**src/rtl/dac_feeder_pkg.sv**
```systemverilog
// rtl/dac_feeder_pkg.sv - shared types and constants for the DAC sample feeder
package dac_feeder_pkg;

  typedef enum logic [1:0] {
    ST_IDLE  = 2'd0,
    ST_PRIME = 2'd1,
    ST_RUN   = 2'd2
  } state_t;

  localparam int OUT_LANES = 5;
  localparam int DW_DEF = 14;
  localparam logic [DW_DEF-1:0] IDLE_CODE_DEF = 14'h2000;

  typedef logic [DW_DEF-1:0] sample_t;

endpackage

```
**src/rtl/sample_gearbox.sv**
```systemverilog
// rtl/sample_gearbox.sv - sample buffer that removes the oldest OUT_LANES samples
// and appends an IN_LANES beat behind the residual in the same edge.
module sample_gearbox
  import dac_feeder_pkg::*;
#(
  parameter int DW        = DW_DEF,
  parameter int IN_LANES  = 8,
  parameter int BUF_DEPTH = 16,
  parameter int CW        = $clog2(BUF_DEPTH + 1)
) (
  input  logic                              clk_i,
  input  logic                              rst_i,
  input  logic                              flush_i,
  input  logic                              append_i,
  input  logic                              consume_i,
  input  logic [IN_LANES-1:0][DW-1:0]       in_data_i,
  output logic [CW-1:0]                     count_o,
  output logic [OUT_LANES-1:0][DW-1:0]      head_o
);

  localparam int AW = $clog2(BUF_DEPTH);
  localparam int LW = $clog2(IN_LANES);

  logic [DW-1:0] buf_q [BUF_DEPTH];
  logic [DW-1:0] buf_d [BUF_DEPTH];
  logic [CW-1:0] count_q, count_d;
  int            rem;

  always_comb begin
    rem = int'(count_q) - (consume_i ? OUT_LANES : 0);
    for (int p = 0; p < BUF_DEPTH; p++) begin
      buf_d[p] = buf_q[p];
      if (p < rem) begin
        // residual slides to the front; the modulo only keeps the index in range
        if (consume_i) buf_d[p] = buf_q[AW'((p + OUT_LANES) % BUF_DEPTH)];
      end else if (append_i && (p - rem) < IN_LANES) begin
        buf_d[p] = in_data_i[LW'(p - rem)];
      end
    end
    count_d = CW'(rem + (append_i ? IN_LANES : 0));
    if (flush_i) count_d = '0;
  end

  always_ff @(posedge clk_i) begin
    if (rst_i) count_q <= '0;
    else       count_q <= count_d;
  end

  always_ff @(posedge clk_i) begin
    buf_q <= buf_d;
  end

  always_comb begin
    for (int i = 0; i < OUT_LANES; i++) head_o[i] = buf_q[i];
  end

  assign count_o = count_q;

endmodule

```
**src/rtl/dac_sample_feeder.sv**
```systemverilog
// rtl/dac_sample_feeder.sv - 8-to-5 sample feeder for the DAC interface with
// priming, idle-code underflow substitution and a ramp bring-up pattern.
module dac_sample_feeder
  import dac_feeder_pkg::*;
#(
  parameter int            DW          = DW_DEF,
  parameter int            IN_LANES    = 8,
  parameter int            BUF_DEPTH   = 16,
  parameter int            START_LEVEL = 10,
  parameter logic [DW-1:0] IDLE_CODE   = IDLE_CODE_DEF
) (
  input  logic                         sysclk_in,
  input  logic                         sys_reset,
  input  logic                         enable,
  input  logic                         pattern_sel,
  input  logic [IN_LANES*DW-1:0]       s_data,
  input  logic                         s_valid,
  output logic                         s_ready,
  output logic [OUT_LANES-1:0][DW-1:0] data_out,
  output logic                         running,
  output logic                         underflow,
  output logic [15:0]                  underflow_cnt
);

  localparam int CW = $clog2(BUF_DEPTH + 1);
  localparam logic [CW-1:0] START_C = CW'(START_LEVEL);
  localparam logic [CW-1:0] OUT_C   = CW'(OUT_LANES);

  state_t                       state_q, state_d;
  logic                         ramp_q, ramp_d;
  logic [DW-1:0]                base_q, base_d;
  logic [OUT_LANES-1:0][DW-1:0] data_q, data_d;
  logic                         uf_q, uf_d;
  logic [15:0]                  ucnt_q, ucnt_d;

  logic [CW-1:0]                count;
  logic [OUT_LANES-1:0][DW-1:0] head;
  logic                         stream_run, consume, room, append, flush;
  int                           level_after;

  // Ready depends on registered state only, so it never waits on s_valid.
  always_comb begin
    stream_run  = (state_q == ST_RUN) && !ramp_q;
    consume     = stream_run && (count >= OUT_C);
    level_after = int'(count) - (consume ? OUT_LANES : 0) + IN_LANES;
    room        = level_after <= BUF_DEPTH;
    s_ready     = ((state_q == ST_PRIME) || stream_run) && room;
  end

  assign append = s_valid && s_ready;
  assign flush  = !enable || (state_q == ST_IDLE);

  sample_gearbox #(
    .DW        (DW),
    .IN_LANES  (IN_LANES),
    .BUF_DEPTH (BUF_DEPTH),
    .CW        (CW)
  ) u_gearbox (
    .clk_i     (sysclk_in),
    .rst_i     (sys_reset),
    .flush_i   (flush),
    .append_i  (append),
    .consume_i (consume),
    .in_data_i (s_data),
    .count_o   (count),
    .head_o    (head)
  );

  always_comb begin
    state_d = state_q;
    ramp_d  = ramp_q;
    base_d  = base_q;
    uf_d    = uf_q;
    ucnt_d  = ucnt_q;
    data_d  = {OUT_LANES{IDLE_CODE}};
    if (!enable) begin
      state_d = ST_IDLE;
    end else begin
      case (state_q)
        ST_IDLE: begin
          state_d = pattern_sel ? ST_RUN : ST_PRIME;
          ramp_d  = pattern_sel;
          base_d  = '0;
          uf_d    = 1'b0;
          ucnt_d  = '0;
        end
        ST_PRIME: begin
          if (count >= START_C) state_d = ST_RUN;
        end
        ST_RUN: begin
          if (ramp_q) begin
            for (int i = 0; i < OUT_LANES; i++) data_d[i] = base_q + DW'(i);
            base_d = base_q + DW'(OUT_LANES);
          end else if (consume) begin
            data_d = head;
          end else begin
            uf_d = 1'b1;
            if (ucnt_q != 16'hFFFF) ucnt_d = ucnt_q + 16'd1;
          end
        end
        default: state_d = ST_IDLE;
      endcase
    end
  end

  always_ff @(posedge sysclk_in) begin
    if (sys_reset) begin
      state_q <= ST_IDLE;
      ramp_q  <= 1'b0;
      base_q  <= '0;
      data_q  <= {OUT_LANES{IDLE_CODE}};
      uf_q    <= 1'b0;
      ucnt_q  <= '0;
    end else begin
      state_q <= state_d;
      ramp_q  <= ramp_d;
      base_q  <= base_d;
      data_q  <= data_d;
      uf_q    <= uf_d;
      ucnt_q  <= ucnt_d;
    end
  end

  assign data_out      = data_q;
  assign running       = (state_q == ST_RUN);
  assign underflow     = uf_q;
  assign underflow_cnt = ucnt_q;

endmodule
```
**config.mk**
```make
export PLATFORM = asap7
export DESIGN_NAME = dac_sample_feeder
export DESIGN_NICKNAME = d
export VERILOG_FILES = /design/src/rtl/dac_feeder_pkg.sv /design/src/rtl/sample_gearbox.sv /design/src/rtl/dac_sample_feeder.sv
export SDC_FILE = /design/constraint.sdc
export NUM_CORES = 1
export LEC_CHECK = 0
export BUFFER_PORTS_ARGS = -buffer_cell BUFx2_ASAP7_75t_R
export CORE_ASPECT_RATIO = 1.2
export CORE_MARGIN = 1
export CORE_UTILIZATION = 63
export CORNER = TC
export CTS_CLUSTER_DIAMETER = 10
export DETAILED_ROUTE_END_ITERATION = 10
export PLACE_DENSITY = 0.86
export SYNTH_ARGS = -nofsm -noshare
export SYNTH_HDL_FRONTEND = slang
export SYNTH_SLANG_ARGS = --single-unit
```
**constraint.sdc**
```tcl
# times in ps, capacitances in fF
create_clock -name sysclk_in -period 600 [get_ports sysclk_in]
set_input_delay 30 -clock sysclk_in [delete_from_list [all_inputs] [get_ports sysclk_in]]
set_output_delay 30 -clock sysclk_in [all_outputs]
set_load 1 [all_outputs]
```
# Word-level counts from Yosys, hierarchy flattened
# Index checks and enable logic that the tools add are counted.
dict set report op_classes {
  n_bitwise 2
  n_addsub 17
  mux 59
  eq_ne 16
  n_reduce_logical 42
  order_cmp 27
}
# operator count
set ops {}
lappend ops {{2-to-1 mux 14 bit} 36}
lappend ops {{binary-select mux 14 bit (select 3 bit)} 8}
lappend ops {{less-than comparator 32 x 5 -> 1 bit (second input constant)} 8}
lappend ops {{2-to-1 mux 70 bit} 2}
lappend ops {{less-than comparator 4 x 32 -> 1 bit (first input constant)} 4}
lappend ops {{subtractor 4 x 32 -> 32 bit (first input constant)} 4}
lappend ops {{less-than comparator 3 x 32 -> 1 bit (first input constant)} 2}
lappend ops {{subtractor 3 x 32 -> 32 bit (first input constant)} 2}
lappend ops {{2-to-1 mux 16 bit} 3}
lappend ops {{less-than comparator 3 x 5 -> 1 bit (second input constant)} 8}
lappend ops {{adder 32 x 5 -> 32 bit (second input constant)} 1}
lappend ops {{less-or-equal comparator 32 x 6 -> 1 bit (second input constant)} 1}
lappend ops {{less-than comparator 1 x 32 -> 1 bit (first input constant)} 1}
lappend ops {{less-than comparator 2 x 32 -> 1 bit (first input constant)} 1}
lappend ops {{one-hot mux 16 bit (2 select lines)} 1}
lappend ops {{subtractor 1 x 32 -> 32 bit (first input constant)} 1}
lappend ops {{subtractor 2 x 32 -> 32 bit (first input constant)} 1}
lappend ops {{adder 14 x 2 -> 14 bit (second input constant)} 2}
lappend ops {{adder 14 x 3 -> 14 bit (second input constant)} 2}
lappend ops {{one-hot mux 14 bit (2 select lines)} 1}
lappend ops {{inequality test 2 x 1 -> 1 bit (second input constant)} 11}
lappend ops {{AND reduction 2 bit} 10}
lappend ops {{nonzero test 2 bit} 9}
lappend ops {{adder 16 x 1 -> 16 bit (second input constant)} 1}
lappend ops {{25 further kinds} 43}
dict set report totals {
  register_bits 221
  word_cells 182
  out_inout_bits 89
  input_bits 117
}

# Logic depth before layout (Yosys ltp)
dict set report logic_depth {
  ltp_word 12
  mapped_depth 10
  depth_no_buf 6
}

# By module
# A second synthesis with hierarchy kept.
dict set report hier_totals {
  hier_cells 2080
  area_unflattened_um2 241.401
}
# mod seq_area_each_um2 area_per_inst_um2 instances cells_per_inst
set by_module_without_submodules {}
lappend by_module_without_submodules {sample_gearbox 34.117 163.354 1 1446}
lappend by_module_without_submodules {dac_sample_feeder 30.326 78.047 1 634}

# Least setup slack after synthesis
# No wires, ideal clock.
dict set report synth_path {
  path_type {register to register}
  start {reg u_gearbox.count_q[1], in the netlist u_gearbox.count_o[1]}
  end {reg u_gearbox.buf_q, in the netlist u_gearbox.head_o[65]}
  setup_time_ps 20.0
  stages_incl_launch_ff 8
  synth_period_minus_slack_ps 357.0
  path_slack_ps 243.0
  n_path_buf 1
  t_required_ps 580.0
  t_arrival_ps 337.0
  path_cell_list {DFFHQNx1 -> AO21x2 -> AND4x2 -> AOI221x1 -> XNOR2x2 -> BUFx3 -> AND4x1 -> OA31x2}
}
dict set report synth_between {
  elab_chain_cells 11
  elab_cells_between_ends 20
  cone_classes {add/sub: 3; order compare: 4; eq/ne: 1; mux: 6; reduce/logical: 6}
}
# element line_no
set synth_rtl {}
lappend synth_rtl {{start: declaration} sample_gearbox.sv:26} ;# logic [CW-1:0] count_q, count_d;
lappend synth_rtl {{start signal: assignment} sample_gearbox.sv:46} ;# else count_q <= count_d;
lappend synth_rtl {{>= comparator 5 x 3 -> 1 bit} dac_sample_feeder.sv:44} ;# consume = stream_run && (count >= OUT_C);
lappend synth_rtl {{logical AND 1 bit} dac_sample_feeder.sv:44}
lappend synth_rtl {{2-to-1 mux 3 bit} {sample_gearbox.sv:30, dac_sample_feeder.sv:45}}
lappend synth_rtl {{subtractor 5 x 3 -> 6 bit} {sample_gearbox.sv:30, dac_sample_feeder.sv:45}}
lappend synth_rtl {{adder 32 x 5 -> 32 bit} dac_sample_feeder.sv:45} ;# level_after = int'(count) - (consume ? OUT_LANES : 0) + IN_LANES;
lappend synth_rtl {{less-or-equal comparator 32 x 6 -> 1 bit} dac_sample_feeder.sv:46} ;# room = level_after <= BUF_DEPTH;
lappend synth_rtl {{logical AND 1 bit} dac_sample_feeder.sv:47} ;# s_ready = ((state_q == ST_PRIME) || stream_run) && room;
lappend synth_rtl {{logical AND 1 bit} dac_sample_feeder.sv:50} ;# assign append = s_valid && s_ready;
lappend synth_rtl {{logical AND 1 bit} sample_gearbox.sv:36} ;# end else if (append_i && (p - rem) < IN_LANES) begin
lappend synth_rtl {{nonzero test 2 bit (no line)} --}
lappend synth_rtl {{AND reduction 2 bit (no line)} --}
lappend synth_rtl {{end signal: assignment} sample_gearbox.sv:50} ;# buf_q <= buf_d;
lappend synth_rtl {{end: declaration} sample_gearbox.sv:24} ;# logic [DW-1:0] buf_q [BUF_DEPTH];
# Several ways; a longest one is shown, not always the timed one. The select of a mux whose other input is x is not followed.
# A chain may end at the register's enable or synchronous reset.

# Worst setup path in the final report
dict set report layout_path {
  start {reg u_gearbox.count_q[2], in the netlist u_gearbox.count_o[2]}
  end {reg u_gearbox.buf_q, in the netlist u_gearbox.head_o[4]}
}
# The elaborated chain is that of the path after synthesis.

==> implementation parameters <==
Parameter                              Value

Outcome
  Outcome    finished with violations
  Violations in the final reports    max-slew violations

Power and ir drop
  Largest voltage drop on the vdd net    2.25 mV
  Proportion of power drawn by the clock network    26.7%
  Relative contribution of combinational cells to total power    26.1%
  Portion of total power attributed to sequential cells    47.2%
  Leak pwr    241 nW
  Ratio of total power to cell area    4580 nW/µm²
  Internal power summed over all cells    0.933 mW
  Share of total power consumed by net switching    27.3%
  Net switching power figure    0.350 mW

Drt
  Average wire length per cell after detail routing    3.06 µm
  Wire length on M3    3530 µm
  Wire length the detailed router placed on M2    2290 µm
  Final antenna-violating net count    0
  Detail-routed via count per cell    9.27
  Post-detailed-route DRC marker count    0
  Detailed Route Iter0 Violations    838
  Routed wire length    7250 µm
  Total length of routed M4 wires    1160 µm
  Number of vias in the routed layout    22000
  Number of optimization iterations in the first detailed-route pass    5

Place
  DP Area    274 µm²
  Post-detail-place hpwl    5550 µm
  Number of input and output port buffers inserted    205
  Final GP Congestion    0.677

STA
  Peak clock frequency supported by timing    1940 MHz
  Max-slew violations    123
  Final clock period utilization by the worst path    86.1%
  Clock period minus worst slack    516 ps
  WHS    8.92 ps
  Final Hold Fails    0
  Count of final setup violators    0
  Max_slew headroom    -37.2%
  Transition time at the pin with the least slew margin    439 ps
  Total negative setup slack    0 ps
  Unrepaired setup endpoints after global routing    no
  Clk_skew    8.19 ps

Worst setup path
  Reg-to-reg setup timing slack    84 ps
  Crit-path max FO    29
  Top cell family by delay on the critical path    compound AO/OA/AOI/OAI gates
  Reg-to-reg endpoint    u_gearbox.head_o[4]
  Startpoint of the worst setup timing path    u_gearbox.count_o[2]
  Type of destination of the critical path    register
  Number of cells on the worst reg-to-reg path    6
  Stage delay of the slowest cell on the critical path    87 ps
  Crit path launch type    register
  Data required, critical path    664 ps
  Critical path's slowest cell    DFFHQNx1_ASAP7_75t_R
  Startpoint of the worst-slack reg-to-reg timing path    u_gearbox.count_o[2]
  Crit path cell chain    INVx1 -> AND5x1 -> OA211x2 -> BUFx3 -> AOI21x1 -> OA31x2
  Critical Path Stages    6
  Critical path buffers and inverters    2
  WP data arrival    580 ps
  Critical path type    register to register
  Setup crit end    u_gearbox.head_o[4]

Synthesis
  Dominant cell type by area after synthesis    DFFHQNx1_ASAP7_75t_R
  Average cell area after synthesis    0.124 µm²
  Simple-gate share of the synthesized area    18.5%
  Synthesized Nets    2292
  Post-synthesis instance area    270 µm²
  Part of the Yosys area used for sequential elements    23.8%
  Proportion of register bits with asynchronous set or reset after synthesis    0%
  Proportion of netlist area held by the largest area contributor    23.8%
  Largest family of logic cells by synthesized area    compound AO/OA/AOI/OAI gates
  Top cell types by occurrence after synthesis    291 x INVx1_ASAP7_75t_R, 221 x DFFHQNx1_ASAP7_75t_R, 207 x BUFx2_ASAP7_75t_R
  Top cells by area in the synthesized netlist    DFFHQNx1_ASAP7_75t_R 24%, BUFx2_ASAP7_75t_R 5.6%, AO211x2_ASAP7_75t_R 5.4%
  Library cell with the highest instance count after synthesis    INVx1_ASAP7_75t_R
  Gate Count Post-Synth    2175
  Synthesized-area fraction occupied by ao, oa, aoi and oai cells    43.9%
  Yosys cell types    45
  Adder-cell share of the synthesized area    0%
  Dominant synthesized flop cell    DFFHQNx1_ASAP7_75t_R
  Count of synthesis-stage warnings from yosys    1
  XOR/XNOR Fraction of Synth Area    1.66%
  Post-synthesis register bit count    221

GRT
  Pin count of the biggest net entering global routing    138
  Final global-route overflow total    0
  Via count of the first global-routing pass    18900
  GRT Resource Usage Total    16.3%
  First-pass GRT wire length    10800 µm

Hold path
  Hold Crit Class    input pin to register

CTS
  Latest clock arrival within the worst-skew pair    81 ps
  Sink Count    221
  Library cell used as clock root buffer    BUFx8_ASAP7_75t_R
  H-tree Lvls    1
  Maximum buffer depth of the clock tree    3
  Clock-pin transition on the worst setup and hold timing paths    19 ps
  Inserted Clock Buffers    13
  Clock tree from TritonCTS    done
  Number of gates given a new drive strength after cts    0

Layout
  Share of post-route cells with drive strength above 1    40.2%
  Signed area change from the synthesized netlist to the final layout    3.76%
  Final instance area    280 µm²
  Total number of nets in the final design    2316
  Number of inserted diodes    0

Floorplanning
  Die height    24.7 µm
  Ports placed on the boundary    206
  Initial cell density of the core    64.0%
  Die Span X    20.9 µm
  Core area    422 µm²
  Std cell rows    83
  Full die area    516 µm²

Job
  Maxcap violations    0
[layout by cell type (no fill, tap or decap), types with 31 or more instances in the layout]
cell and count:
DFFHQNx1_ASAP7_75t_R 218, NAND2x1_ASAP7_75t_R 59, INVx1_ASAP7_75t_R 290, AOI22x1_ASAP7_75t_R 72, OAI21x1_ASAP7_75t_R 35, BUFx2_ASAP7_75t_R 211
AND2x2_ASAP7_75t_R 121, OA31x2_ASAP7_75t_R 56, OA211x2_ASAP7_75t_R 123, AO211x2_ASAP7_75t_R 63, AND3x1_ASAP7_75t_R 58, AO221x1_ASAP7_75t_R 80
AND4x1_ASAP7_75t_R 53, AO32x1_ASAP7_75t_R 31, BUFx3_ASAP7_75t_R 37, NOR2x1_ASAP7_75t_R 95, AO21x1_ASAP7_75t_R 125, AO31x2_ASAP7_75t_R 31
OR4x1_ASAP7_75t_R 79, OA21x2_ASAP7_75t_R 129
[worst min path at each step]
stage                                     from              endpoint  slack, ps  cells after the start
after CTS                            sys_reset     underflow_cnt[13]          7                      3
after global placement    u_gearbox.buf_q[138]  u_gearbox.buf_q[138]         52                      1
after global routing                 sys_reset     underflow_cnt[13]          9                      3
after floorplan                         enable            state_q[0]         33                      1
after detailed placement  u_gearbox.buf_q[129]  u_gearbox.buf_q[129]         53                      1
final                                sys_reset     underflow_cnt[13]          9                      3
[registers in the layout (all words and copies together) (netlist names)]
signal and flops:
data_out 70, underflow 1, u_gearbox.count_o 5, ramp_q 1
u_gearbox.buf_q 42, u_gearbox.head_o 70, underflow_cnt 16, state_q 2
base_q 14
[through the flow]
stage | power, mW | utilization, % | instances | setup slack (ps)
4_1_cts | 1.28 | 66.4 | 2371 | 88.0
2_1_floorplan | 0.889 | - | 2175 | 243
3_5_place_dp | 0.948 | 65.0 | 2345 | 85.0
5_1_grt | 1.31 | 66.4 | 2371 | 67.1
3_3_place_gp | 0.942 | 65.0 | 2345 | 99.0
6_report | 1.28 | 66.4 | 2371 | 83.7
[logic make-up after synthesis]
family / after synthesis
buf+inv: 537
simple gates: 539
flops: 221
compound gates: 850
xor+xnor: 28
[power by group through the flow]
stage,combinational [mW],clock [mW],sequential [mW]
final,0.336,0.342,0.606
after floorplan,0.282,0,0.607
after CTS,0.331,0.342,0.606
after global placement,0.324,0,0.619
after global routing,0.346,0.355,0.608
after detailed placement,0.328,0,0.620
[what timing repair did]
action,4_1_cts,5_1_grt
hold buffers,5,0
hold endpoints to repair,5,0
endpoints found under the setup margin,0,0
setup buffers,0,0
[metal layers]
metal,up-vias,share of wire [%],track usage (%)
M1,8009,-,-
M2,11500,32,37.6
M3,2245,49,33.4
M4,230,16,4.16
M5,0,3.7,3.79
M6,0,0,0
M7,-,0,0
[tightest hold or removal path, delay by kind of cell]
family | cells | cell delay [ps]
AOI/OAI and AO/OA | 1 | 16
buffers and inverters | 2 | 51
[area by class of cell]
cell class | count | area, µm²
sequential | 221 | 64.5
multi-input combinational | 1417 | 173
clock buffer | 21 | 5.53
tap | 166 | 4.84
fill | 2118 | 142
inverter | 294 | 12.9
timing repair buffer | 252 | 19.4
No activity file was read; power rests on OpenSTA's default activity.
